### config.mk
export PLATFORM = ihp-sg13g2
export DESIGN_NAME = alu_issue_ctrl
export DESIGN_NICKNAME = d
export VERILOG_FILES = /design/src/rtl/alu_pkg.sv /design/src/rtl/alu_issue_fifo.sv /design/src/rtl/alu_issue_ctrl.sv
export SDC_FILE = /design/constraint.sdc
export NUM_CORES = 1
export LEC_CHECK = 0
export ABC_CLOCK_PERIOD_IN_PS = 1900
export BUFFER_PORTS_ARGS = -buffer_cell sg13g2_buf_2
export CAP_MARGIN = 5
export CORE_ASPECT_RATIO = 1.4
export CORE_MARGIN = 20
export CORE_UTILIZATION = 35
export DETAILED_ROUTE_END_ITERATION = 8
export PLACE_DENSITY = 0.63
export SYNTH_ARGS = -nofsm -noshare
export SYNTH_HDL_FRONTEND = slang
export SYNTH_SLANG_ARGS = --single-unit
### constraint.sdc
create_clock -name clk -period 1.9 [get_ports clk]
set_input_delay 0.285 -clock clk [delete_from_list [all_inputs] [get_ports clk]]
set_output_delay 0.285 -clock clk [all_outputs]
set_load 0.1 [all_outputs]
### src/rtl/alu_pkg.sv
// Shared types and constants for the ALU issue controller.
package alu_pkg;

    localparam int unsigned REG_W  = 4;
    localparam int unsigned ADDR_W = 8;
    localparam int unsigned FUNC_W = 4;

    // Function codes run from ADD (0) up to 11; anything at or above NUM_FUNC is illegal.
    localparam logic [FUNC_W-1:0] FUNC_ADD = 4'd0;
    localparam logic [FUNC_W-1:0] NUM_FUNC = 4'd12;

    typedef struct packed {
        logic [REG_W-1:0]  rs1;
        logic [REG_W-1:0]  rs2;
        logic [REG_W-1:0]  rd;
        logic [FUNC_W-1:0] func;
        logic [ADDR_W-1:0] addr;
    } instr_t;

    function automatic logic func_legal(input logic [FUNC_W-1:0] f);
        return f < NUM_FUNC;
    endfunction

endpackage

### src/rtl/alu_issue_fifo.sv
// Synchronous instruction FIFO; head is visible combinationally, no bypass.
module alu_issue_fifo
    import alu_pkg::*;
#(
    parameter int unsigned DEPTH = 4
) (
    input  logic   clk_i,
    input  logic   rst_i,
    input  logic   flush_i,
    input  logic   push_i,
    input  instr_t data_i,
    input  logic   pop_i,
    output logic   full_o,
    output logic   empty_o,
    output instr_t head_o
);

    localparam int unsigned PTR_W = $clog2(DEPTH);
    localparam int unsigned CNT_W = PTR_W + 1;

    instr_t             mem_q [DEPTH];
    logic [PTR_W-1:0]   wptr_q, rptr_q;
    logic [CNT_W-1:0]   cnt_q, cnt_d;
    logic               push_ok, pop_ok;

    assign full_o  = (cnt_q == CNT_W'(DEPTH));
    assign empty_o = (cnt_q == '0);
    assign head_o  = mem_q[rptr_q];
    assign push_ok = push_i && !full_o;
    assign pop_ok  = pop_i && !empty_o;

    // Occupancy: simultaneous push and pop leaves the count unchanged.
    always_comb begin
        cnt_d = cnt_q;
        unique case ({push_ok, pop_ok})
            2'b10:   cnt_d = cnt_q + CNT_W'(1);
            2'b01:   cnt_d = cnt_q - CNT_W'(1);
            default: cnt_d = cnt_q;
        endcase
    end

    // Pointer and count registers; flush empties the FIFO on the edge.
    always_ff @(posedge clk_i) begin
        if (rst_i || flush_i) begin
            wptr_q <= '0;
            rptr_q <= '0;
            cnt_q  <= '0;
        end else begin
            if (push_ok) wptr_q <= wptr_q + PTR_W'(1);
            if (pop_ok)  rptr_q <= rptr_q + PTR_W'(1);
            cnt_q <= cnt_d;
        end
    end

    // Storage array; contents are don't-care while the slot is empty.
    always_ff @(posedge clk_i) begin
        if (push_ok && !flush_i) mem_q[wptr_q] <= data_i;
    end

endmodule

### src/rtl/alu_issue_ctrl.sv
// In-order issue controller: FIFO, RAW scoreboard, illegal-func drop, stall counter.
module alu_issue_ctrl
    import alu_pkg::*;
#(
    parameter int unsigned DEPTH  = 4,
    parameter int unsigned WB_LAT = 3
) (
    input  logic              clk,
    input  logic              rst,
    input  logic              in_valid,
    output logic              in_ready,
    input  logic [REG_W-1:0]  in_rs1,
    input  logic [REG_W-1:0]  in_rs2,
    input  logic [REG_W-1:0]  in_rd,
    input  logic [FUNC_W-1:0] in_func,
    input  logic [ADDR_W-1:0] in_addr,
    input  logic              flush,
    output logic              iss_valid,
    output logic [REG_W-1:0]  iss_rs1,
    output logic [REG_W-1:0]  iss_rs2,
    output logic [REG_W-1:0]  iss_rd,
    output logic [FUNC_W-1:0] iss_func,
    output logic [ADDR_W-1:0] iss_addr,
    output logic              illegal,
    output logic [15:0]       stall_cnt,
    output logic              busy
);

    instr_t            in_instr, head;
    logic              full, empty, push, pop;
    logic              head_valid, legal, hazard;
    logic              do_issue, do_drop, do_stall;

    instr_t            iss_q;
    logic              iss_valid_q, illegal_q;
    logic [15:0]       stall_cnt_q;

    // sb[0] tracks the instruction currently on the issue outputs, so an rd stays
    // pending for WB_LAT cycles starting with its issue cycle.
    logic [WB_LAT-1:0] sb_v_q;
    logic [REG_W-1:0]  sb_rd_q [WB_LAT];

    assign in_instr = '{rs1: in_rs1, rs2: in_rs2, rd: in_rd, func: in_func, addr: in_addr};
    assign in_ready = !full;
    assign push     = in_valid && !full && !flush;
    assign pop      = do_issue || do_drop;

    alu_issue_fifo #(
        .DEPTH (DEPTH)
    ) u_fifo (
        .clk_i   (clk),
        .rst_i   (rst),
        .flush_i (flush),
        .push_i  (push),
        .data_i  (in_instr),
        .pop_i   (pop),
        .full_o  (full),
        .empty_o (empty),
        .head_o  (head)
    );

    // Hazard detection and issue/drop/stall decision for the FIFO head.
    always_comb begin
        hazard = 1'b0;
        for (int unsigned i = 0; i < WB_LAT; i++) begin
            if (sb_v_q[i] && (sb_rd_q[i] == head.rs1 || sb_rd_q[i] == head.rs2)) begin
                hazard = 1'b1;
            end
        end
        head_valid = !empty && !flush;
        legal      = func_legal(head.func);
        do_issue   = head_valid && legal && !hazard;
        do_drop    = head_valid && !legal;
        do_stall   = head_valid && legal && hazard;
    end

    // Scoreboard shift register of issued destination registers.
    always_ff @(posedge clk) begin
        if (rst) begin
            sb_v_q <= '0;
            for (int unsigned i = 0; i < WB_LAT; i++) sb_rd_q[i] <= '0;
        end else begin
            sb_v_q[0]  <= do_issue;
            sb_rd_q[0] <= do_issue ? head.rd : '0;
            for (int unsigned i = 1; i < WB_LAT; i++) begin
                sb_v_q[i]  <= sb_v_q[i-1];
                sb_rd_q[i] <= sb_rd_q[i-1];
            end
        end
    end

    // Registered issue outputs, illegal pulse and saturating stall counter.
    always_ff @(posedge clk) begin
        if (rst) begin
            iss_q       <= '0;
            iss_valid_q <= 1'b0;
            illegal_q   <= 1'b0;
            stall_cnt_q <= '0;
        end else begin
            iss_valid_q <= do_issue;
            iss_q       <= do_issue ? head : '0;
            illegal_q   <= do_drop;
            if (do_stall && stall_cnt_q != 16'hFFFF) stall_cnt_q <= stall_cnt_q + 16'd1;
        end
    end

    assign iss_valid = iss_valid_q;
    assign iss_rs1   = iss_q.rs1;
    assign iss_rs2   = iss_q.rs2;
    assign iss_rd    = iss_q.rd;
    assign iss_func  = iss_q.func;
    assign iss_addr  = iss_q.addr;
    assign illegal   = illegal_q;
    assign stall_cnt = stall_cnt_q;
    assign busy      = !empty || (|sb_v_q);

endmodule

# Yosys cells after proc, flatten, opt, wreduce, memory -nomap -nowiden
# Memories as Yosys holds them, arrays and structs flattened. A register that Yosys moved wholly into a read port is not among the register bits.
# Index checks and enable logic that the tools add are counted.
# op_classes
bitwise,4
eq_ne,10
mux,15
magnitude_cmp,1
add_sub_neg,5
n_reduce_logical,29
# op_table
cell,n
4-bit == test,6
16-bit by 1-bit adder with 16-bit output (second input constant),1
4-bit 2-to-1 mux,4
16-bit inequality test (second input constant),1
1-bit logical AND,14
1-bit 2-to-1 mux,8
1-bit logical OR,6
3-bit case mux with 2 select lines,1
1-bit zero test,5
2-bit by 1-bit adder with 2-bit output (second input constant),2
4-bit less-than comparator (second input constant),1
2-bit 2-to-1 mux,2
3-bit by 1-bit adder with 3-bit output (second input constant),1
3-bit == test (second input constant),1
3-bit zero test,1
1-bit bitwise OR,3
3-bit OR reduction,1
3-bit by 1-bit subtractor with 3-bit output (second input constant),1
2-bit by 1-bit == test with 1-bit output (second input constant),1
2-bit == test (second input constant),1
2-bit nonzero test,1
2-bit OR reduction,1
1-bit NOT,1
# word_totals
ramBits,108
word_cells,78
reg_bits,52
out_inout_bits,44
mem_count,2
inputBits,28
# mem_list
name,words,word_bits,read_ports,rd_clocked_by_memory_dff,write_ports,line_no,rtl
u_fifo.mem_q,4,24,1,1,1,alu_issue_fifo.sv:21,instr_t mem_q [DEPTH];
sb_rd_q,3,4,3,0,3,alu_issue_ctrl.sv:41,logic [REG_W-1:0] sb_rd_q [WB_LAT];

# Longest topological paths before layout
# Gate-level depths: netlist of run 1.
# depth
word_depth,12
ltp_mapped,11
mapped_depth_nobuf,7

# Cells and area by module
# Synthesis of run 1 repeated with hierarchy kept, for this count alone.
# hier_totals
cells_unflattened,531
hier_area_um2,13101.8
# modules_own_cells
mod,n_inst,cells_each,area_each_um2,seq_area_each_um2
alu_issue_fifo,1,296,8663.8,5143.8
alu_issue_ctrl,1,235,4438.0,2547.4

# Least setup slack after synthesis of run 1
# Ideal clock, no wire load.
# synth_path
kind,reg2reg
startpoint,register stall_cnt_q[4] (netlist: stall_cnt[4])
endpoint,register stall_cnt_q[4] (netlist: stall_cnt[4])
path_stages_with_launch,9
synth_period_minus_slack_ps,1916
arrival_time_ps,1798
required_ps,1782
path_buffers,1
slack_ps,-16
path_cell_list,dfrbpq_1 -> and4_2 -> nand4_1 -> nor3_1 -> nand3_1 -> nor3_2 -> buf_8 -> nor4_1 -> mux2_1
# synth_between
elab_chain_len,2
elab_cells_between_ends,3
classes_between,add/sub (1); eq/ne (1); reduce/logical (1)
# synth_lines
item,line_no,rtl
from (decl),alu_issue_ctrl.sv:36,logic [15:0] stall_cnt_q;
from (signal assigned),alu_issue_ctrl.sv:103,if (do_stall && stall_cnt_q != 16'hFFFF) stall_cnt_q <= stall_cnt_q + 16'd1;
"parallel branches: the longest is 2 deep, another holds 16-bit by 1-bit adder with 16-bit output",-,
# Several ways; the timed one is not identified.
# A chain may end at the register's enable or synchronous reset.

==> results of run 1 <==
[worst paths after layout]
| path | startpoint | to | slack [ps] | cells after the start |
|---|---|---|---|---|
| worst max register to register | register | stall_cnt[7]$_SDFFE_PP0P_ | 110 | 9 |
| worst min register to register | sb_rd_q[0][7]$_SDFF_PP0_ | sb_rd_q[0][11]$_SDFF_PP0_ | 300 | 1 |
| worst min-delay path | in_rs1[3] | u_fifo.mem_q[2][23]$_DFFE_PP_ | 120 | 2 |
| worst max-delay path | register | stall_cnt[7]$_SDFFE_PP0P_ | 110 | 9 |
[sequential cells by signal, indices dropped and copies added, names as in the netlist, named ones only]
name	count
sb_rd_q	12
iss_rs2	4
u_fifo.cnt_q	3
illegal	1
u_fifo.wptr_q	2
u_fifo.rptr_q	2
sb_v_q	3
iss_rs1	4
iss_func	4
iss_addr	8
stall_cnt	16
u_fifo.mem_q	96
[critical path, stage by stage, from the launching register on]
cell      delay [ps]
dfrbpq_2         210
buf_16           100
mux4_1           250
xnor2_1          100
nand4_1          170
a221oi_1         240
nor3_2           170
buf_4            140
nor3_2           100
mux2_1           170
[metal layers]
layer | vias up | share of wire (%) | wire, um | global-route usage, %
Metal5 | - | 0 | 0 | 0
Metal4 | 0 | 0.67 | 143 | 0
Metal3 | 16 | 46 | 9981 | 9.014
Metal2 | 1873 | 53 | 11360 | 13.00
Metal1 | 2441 | - | - | -
[cell type report]
cell class,instances,area [um2]
clock inverters,3,16.33
multi-input cells,322,4883
flip-flops and latches,157,7697
inverters,8,43.55
clock buffers,50,1511
tie cells,157,1139
repair buffers,126,1198
fillers,2092,19800
[synth_stat cells, drive strengths merged]
cell type / instances
inv: 8
dfrbpq: 157
nor3: 17
mux4: 24
o21ai: 1
nand3b: 1
mux2: 111
and2: 28
buf: 38
and4: 1
and3: 1
nand2: 14
nor2: 28
a22oi: 1
or4: 2
tiehi: 1
nand2b: 2
or2: 4
a221oi: 2
nand4: 10
a21oi: 9
xnor2: 29
nand3: 6
nor2b: 21
nor4: 9
or3: 1
[power breakdown]
part	switching [mW]	internal, mW
Clock	1.10	2.50
Combinational	0.219	0.267
Sequential	0.0832	4.78
Total	1.40	7.55
[cell families (layout without fill, tap and decap cells)]
kind of cell | count (synthesis) | count (layout) | synth area share (%)
flops | 157 | 157 | 59.06
simple gates | 145 | 145 | 10.56
mux | 135 | 135 | 22.49
buf+inv | 46 | 187 | 3.511
xor+xnor | 29 | 29 | 3.233
compound gates | 13 | 13 | 1.087
other cells | 1 | 157 | 0.05573
[what timing repair did]
item                                   in CTS  in global routing
setup buffers                               0                  2
resized for setup                           1                  9
cloned                                      0                  0
endpoints found under the hold margin       0                  0
pin swaps                                   0                  8
setup endpoints to repair                  21                 43
[through the flow]
step	power (mW)	setup TNS (ps)	cell area, um2
final	8.949	0	16490
after detailed placement	5.380	-977.6	14890
after floorplan	5.233	0	14160
after global routing	9.237	-497.5	16490
after CTS	8.997	0	16410
after global placement	5.372	-392.2	14890
==> metrics.txt, run 1 <==
Total Routing Usage GR=5.400%; min cycle time layout=1787 ps; clock slew at reported path FFs=30 ps; Required @ worst endpoint=2150 ps; failing checks=fanout limit; syn_area_per_cell=24.76 um2; Power per Cell Area=542.7 nW/um2; Num CTS Buffers=49; H-tree Lvls=5; largest net degree at the start of global routing=17; die height=268.2 um; Layout Cells excl Fill=823; CTS tree=done; skew final=16.81 ps; diodes inserted=0; vias in the first global route=4,774; hold crit path type=input pin to register; drt initial violations=169; final setup margin=113.4 ps; Max Freq=559.7 MHz; DPL Wire Length=16,020 um; antenna violations before repair=0; 1st-pass router iterations=4; commonest non-fill, non-tap cells in the layout=tiehi, dfrbpq_1, mux2_1; hold slack=121.5 ps; Area Overhead vs Synth=26.61%; # rows=59; # setup viols final=0; Max-cap violations=0; GP Congestion=0.5049; # nets final=849; Worst-Margin Slew=330.4 ps; sequential share of the synthesized area=59.06%; DR vias=4,330; startpoint types=register; Slew headroom=86.82%; Final Hold Fails=0; Die Footprint=54,460 um2; Pleak=1342 nW; Setup WS pre-CTS=-88.66 ps; Tap Count=0; Initial Utilization=35.88%; Distinct cells, synth=32; DRC Markers=0; first-pass GRT wire length=33,200 um; Synthesis Warnings=2; period utilization=94.03%; final wirelength=21,490 um; ratio of cells with drive above 1 in the final layout=18.71%; Max Slew Vio Count=0; placed insts=768; vias per inst=5.261; synthesized flop and latch total=157; CTS Hold Bufs=0; GRT Residual Overflow=0; Gate Count Post-Synth=526; final core occ=45.43%; status=finished, violations left; Top Ports=72; remaining antenna violation count after routing=0; crit-path max FO=8; Synth Cell Area=13,020 um2; # clock sinks=157; Die X-Extent=203.0 um; peak supply drop=5046 uV; Root Driver=buf_8; I/O Buffers=71; crit end category=register; max-fanout violation count=1; RSZ-0062 raised after global routing=yes; Arr. time, crit path=2040 ps; Yosys top cell area share=59.06%; Setup Crit Path Kind=register to register; commonest non-fill, non-tap cell in the layout=tiehi; clk buf depth=3; dominant cell type by area after synthesis=dfrbpq_1; largest cells by area after synthesis=dfrbpq_1, mux2_1, mux4_1; core area=36,290 um2; worst-skew pair later-pin latency=380 ps; routed length per instance=26.11 um
(Power assumes the default switching activity.)
==> inputs of run 2 (changes only) <==
--- a/config.mk
+++ b/config.mk
@@ -5,14 +5,13 @@
 export SDC_FILE = /design/constraint.sdc
 export NUM_CORES = 1
 export LEC_CHECK = 0
-export ABC_CLOCK_PERIOD_IN_PS = 1900
 export BUFFER_PORTS_ARGS = -buffer_cell sg13g2_buf_2
 export CAP_MARGIN = 5
 export CORE_ASPECT_RATIO = 1.4
 export CORE_MARGIN = 20
-export CORE_UTILIZATION = 35
+export CORE_UTILIZATION = 51
 export DETAILED_ROUTE_END_ITERATION = 8
-export PLACE_DENSITY = 0.63
+export PLACE_DENSITY = 0.83
 export SYNTH_ARGS = -nofsm -noshare
 export SYNTH_HDL_FRONTEND = slang
 export SYNTH_SLANG_ARGS = --single-unit
==> run 2 against run 1 <==
Critical endpoint is now stall_cnt[9]$_SDFFE_PP0P_. Clock skew down 11 ps. Sequential share of layout area is 0.083 points higher. Count of clock-buffer cells in the layout is 1 lower. The flow still finishes with violations (fanout limit). Sequential power hardly changed.
==> metrics.txt, run 2 (synthesis gave the netlist of run 1 again) <==
sequential share of power=54.4% (about the same); max reg flops=96 (unchanged); Comb pwr share=5.5% (about the same); ratio of cells with drive above 1 in the final layout=18.62% (-0.091 points); DPL Wire Length=16,710 um (+4.3%); largest net degree at the start of global routing=17 (unchanged); Top reg by flops=u_fifo.mem_q; Max-cap violations=0 (unchanged); die height=229.1 um (-15%); I/O Buffers=71 (unchanged); Die X-Extent=175.1 um (-14%); status=finished, violations left; CP top delay family=multiplexers; r2r setup slk=70 ps (-40 ps); GRT Residual Overflow=0 (unchanged); CTS tree=done; routed length per instance=26.96 um (+3.3%); Area Overhead vs Synth=26.39%; crit-path max FO=8 (unchanged); Die Footprint=40,100 um2 (-26%); period utilization=96.21% (+2.2 points); # nets final=854 (+0.59%); Slowest cell on crit path=mux4_1; GP Congestion=0.5102 (+1.0%); min cycle time layout=1828 ps (+41.29 ps); crit end category=register; fillers=1,109 (-47%); hold crit path type=input pin to register; Cell Chain, Critical Path=buf_8 > mux4_1 > xnor2_1 > nand4_1 > a221oi_1 > nor3_2 > buf_4 > buf_4 > nor3_2 > mux2_1; Max Freq=547.1 MHz (-2.3%); DR vias=4,623 (+6.8%); H-tree Lvls=5 (unchanged); diodes inserted=0 (unchanged); worst-skew pair later-pin latency=360 ps (-20 ps); Arr. time, crit path=2070 ps (+30 ps); # rows=49 (-17%); Max Slew Vio Count=0 (unchanged); # clock sinks=157 (unchanged); clock slew at reported path FFs=30 ps (about the same); clock network power share=40.1% (-0.2 points); drt initial violations=176 (+4.1%); clk buf depth=3 (unchanged); antenna violations before repair=0 (unchanged); net switching power=1.408 mW (+0.65%); Num CTS Buffers=49 (unchanged); startpoint types=register; Tap Count=0 (unchanged); commonest non-fill, non-tap cell in the layout=tiehi; Top Ports=72 (unchanged); Total Routing Usage GR=7.585% (+2.2 points); Required @ worst endpoint=2140 ps (about the same); Power per Cell Area=543.5 nW/um2 (+0.14%); first-pass GRT wire length=34,750 um (+4.7%); final wirelength=22,290 um (+3.8%); failing checks=fanout limit; remaining antenna violation count after routing=0 (unchanged); Root Driver=buf_8; Pleak=654.7 nW (-51%); vias per inst=5.590 (+6.3%); Slew headroom=82.17% (-4.7 points); sum of negative setup slack=0 ps (unchanged); # setup viols final=0 (unchanged); Setup Crit Path Kind=register to register; Crit path buffers/inverters=3 (+1); vias in the first global route=5,050 (+5.8%); Initial Utilization=52.12% (+16 points); Critical Path Max Stage Delay=250 ps (about the same); commonest non-fill, non-tap cells in the layout=tiehi, dfrbpq_1, mux2_1; core area=24,980 um2 (-31%); peak supply drop=6712 uV (+33%); 1st-pass router iterations=4 (unchanged); skew final=5.344 ps (-11.47 ps); Switching Fraction=15.74% (+0.11 points); max-fanout violation count=1 (unchanged); hold slack=140.8 ps (+19.34 ps); DRC Markers=0 (unchanged); Final Hold Fails=0 (unchanged); Pint=7.537 mW (-0.16%); Worst-Margin Slew=447.2 ps (+116.8 ps)
==> run 2: cell count changes in the layout (fill, tap and decap cells not counted), sizes merged <==
cell | before | now
buf | 176 | 180
==> run 2: layer usage <==
metal,routed length [um],global-route usage [%],up-vias
Metal2,12660,20.72,2115
Metal5,0,0,-
Metal3,9082,10.79,58
Metal1,-,-,2450
Metal4,549,0.1143,0
==> run 2: per-stage QoR <==
step	util (%)	worst slack [ps]	std cells	total power [mW]	instance area (um2)
4_1_cts	65.59	20.21	823	8.964	16390
6_report	65.88	72.10	827	8.945	16460
2_1_floorplan	-	11.12	682	5.233	14160
3_3_place_gp	59.46	31.75	771	5.344	14850
3_5_place_dp	59.46	-70.08	771	5.373	14850
5_1_grt	65.88	-12.45	827	9.175	16460
==> run 2: path summary, 6_finish.rpt <==
check | startpoint | endpoint | cells past startpoint
min | in_rd[2] | u_fifo.mem_q[2][14]$_DFFE_PP_ | 2
min reg2reg | sb_v_q[1]$_SDFF_PP0_ | sb_v_q[2]$_SDFF_PP0_ | 2
max | register | stall_cnt[9]$_SDFFE_PP0P_ | 10
max reg2reg | register | stall_cnt[9]$_SDFFE_PP0P_ | 10
==> run 2: area by class of cell <==
cell class / count / area, um2 / area share (%)
repair buffers: 131 / 1159 / 7.044
clock buffers: 49 / 1504 / 9.139
flip-flops and latches: 157 / 7697 / 46.76
inverters: 8 / 43.55 / 0.2646
tie cells: 157 / 1139 / 6.923
multi-input cells: 322 / 4899 / 29.77
clock inverters: 3 / 16.33 / 0.09922
==> run 2: power by group through the flow <==
stage	Clock [mW]	Sequential, mW	Combinational (mW)
6_report	3.59	4.86	0.494
4_1_cts	3.62	4.86	0.483
3_3_place_gp	0	4.89	0.457
3_5_place_dp	0	4.90	0.476
2_1_floorplan	0	4.88	0.352
5_1_grt	3.76	4.88	0.538
==> run 2: what timing repair did <==
| action | CTS | global route |
|---|---|---|
| pin swaps | 2 | 6 |
| setup buffers | 0 | 4 |
| hold buffers | 0 | 0 |
| endpoints found under the setup margin | 18 | 18 |
| gates resized for setup | 2 | 8 |
==> inputs of run 3 (changes only) <==
--- a/config.mk
+++ b/config.mk
@@ -10,6 +10,7 @@
 export CORE_ASPECT_RATIO = 1.4
 export CORE_MARGIN = 20
 export CORE_UTILIZATION = 51
+export CTS_BUF_LIST = sg13g2_buf_8
 export DETAILED_ROUTE_END_ITERATION = 8
 export PLACE_DENSITY = 0.83
 export SYNTH_ARGS = -nofsm -noshare
==> run 3 against run 2 <==
The run still ends with fanout limit unresolved. Clock skew hardly changed. Die area unchanged. First-iteration DRC count fell by 4.0%. Count of clock-buffer cells in the layout did not move. Critical path depth did not move. Power decreased by 7.9%. Combinational power about the same.
==> metrics.txt, run 3 (synthesis gave the netlist of run 1 again) <==
status=finished, violations left; failing checks=fanout limit; drt initial violations=169 (-4.0%); startpoint types=register; Top Ports=72 (unchanged); r2r setup slk=40 ps (-30 ps); Max-cap violations=0 (unchanged); # rows=49 (unchanged); Die X-Extent=175.1 um (unchanged); Worst-Margin Slew=448.8 ps (+1.608 ps); Initial Utilization=52.12% (unchanged); peak supply drop=10,520 uV (+57%); Top reg by flops=u_fifo.mem_q; crit end category=register; CTS tree=done; diodes inserted=0 (unchanged); Power per Cell Area=510.4 nW/um2 (-6.1%); largest net degree at the start of global routing=17 (unchanged); Die Footprint=40,100 um2 (unchanged); # nets final=854 (unchanged); worst-skew pair later-pin latency=300 ps (-60 ps); Slew headroom=82.10% (about the same); Critical Path Max Stage Delay=260 ps (about the same); core area=24,980 um2 (unchanged); Setup Crit Path Kind=register to register; CTS Hold Bufs=0 (unchanged); max reg flops=96 (unchanged); die height=229.1 um (unchanged); H-tree Lvls=5 (unchanged); Hold Path Origin=in_rs1[3]; I/O Buffers=71 (unchanged); final wirelength=22,120 um (-0.79%); hold slack=200.9 ps (+60.10 ps); # setup viols final=0 (unchanged); Max Freq=537.4 MHz (-1.8%); clk buf depth=3 (unchanged); dpl cell area=14,850 um2 (unchanged); DPL Wire Length=16,710 um (unchanged); GRT Residual Overflow=0 (unchanged); first-pass GRT wire length=34,420 um (-0.93%); Total Routing Usage GR=7.489% (-0.096 points); 1st-pass router iterations=4 (unchanged); min cycle time layout=1861 ps (+32.87 ps); Final Hold Fails=0 (unchanged); final setup margin=39.23 ps (-32.87 ps); DR vias=4,641 (+0.39%); crit-path most repeated cell=buf_8; GP Congestion=0.5102 (unchanged); hold crit path type=input pin to register; ratio of cells with drive above 1 in the final layout=18.86% (+0.24 points); Layout Cells excl Fill=827 (unchanged); Arr. time, crit path=2040 ps (-30 ps); clock slew at reported path FFs=30 ps (about the same); max-fanout violation count=1 (unchanged); Tap Count=0 (unchanged); Final Instance Area=16,140 um2 (-2.0%); sum of negative setup slack=0 ps (unchanged); placed insts=771 (unchanged); Root Driver=buf_8; skew final=5.610 ps (+0.2667 ps); antenna violations before repair=0 (unchanged); Cell Chain, Critical Path=buf_8 > mux4_1 > buf_2 > xnor2_1 > nand4_1 > a21oi_2 > nor3_2 > buf_8 > nor4_1 > mux2_1; period utilization=97.94% (+1.7 points); DRC Markers=0 (unchanged); vias in the first global route=5,029 (-0.42%); remaining antenna violation count after routing=0 (unchanged); Area Overhead vs Synth=23.92%; Slowest cell on crit path=mux4_1; # clock sinks=157 (unchanged); hold endpoint=u_fifo.mem_q[2][23]$_DFFE_PP_; Pleak=664.0 nW (+1.4%); Max Slew Vio Count=0 (unchanged); Hold Path Stages=2 (unchanged); crit-path max FO=8 (unchanged); commonest non-fill, non-tap cells in the layout=tiehi, dfrbpq_1, mux2_1; final core occ=64.59% (-1.3 points); Num CTS Buffers=49 (unchanged); commonest non-fill, non-tap cell in the layout=tiehi; vias per inst=5.612 (+0.39%); Required @ worst endpoint=2080 ps (-60 ps); routed length per instance=26.74 um (-0.79%); Setup WS pre-CTS=-70.08 ps (unchanged); Worst Reg-to-Reg Cells=10 (unchanged); overall power=8.236 mW (-7.9%); reg2reg end=stall_cnt[1]$_SDFFE_PP0P_
run 3: worst max-delay path by stage:
stage | endpoint
after floorplan | stall_cnt[3]$_SDFFE_PP0P_
after global placement | u_fifo.cnt_q[0]$_SDFFE_PP0P_
after detailed placement | stall_cnt[5]$_SDFFE_PP0P_
after CTS | stall_cnt[5]$_SDFFE_PP0P_
after global routing | stall_cnt[1]$_SDFFE_PP0P_
final | stall_cnt[1]$_SDFFE_PP0P_
run 3: cell type report:
| type | instances | area (um2) |
|---|---|---|
| fill | 1138 | 8845 |
| clock buffer | 49 | 1156 |
| tie | 157 | 1139 |
| multi-input combinational | 322 | 4899 |
| clock inverter | 3 | 16.33 |
| sequential | 157 | 7697 |
| inverter | 8 | 43.55 |
| timing repair buffer | 131 | 1187 |
run 3: metal layers:
layer / wire length [um] / part of all wire (%) / vias to the layer above / GRT usage [%]
Metal5: 0 / 0 / - / 0
Metal1: - / - / 2445 / -
Metal2: 12740 / 58 / 2126 / 20.50
Metal4: 386 / 1.7 / 0 / 0.01143
Metal3: 8993 / 41 / 70 / 10.70
run 3: power by group:
group	switching (mW)	total [mW]	internal, mW
sequential	0.0853	4.86	4.78
combinational	0.230	0.493	0.263
clock	0.991	2.88	1.89
run 3: what timing repair did:
action,in CTS,in global routing
setup buffers,0,4
endpoints found under the setup margin,23,25
pin swaps,3,7
gates resized for setup,2,13
run 3: critical path, delay by kind of cell (launching register included):
kind,cells,cell delay (ps)
buffers and inverters,3,320
AND/OR/NAND/NOR,3,510
multiplexers,2,460
XOR/XNOR,1,70
flip-flops,1,230
AO/OA/AOI/OAI,1,150
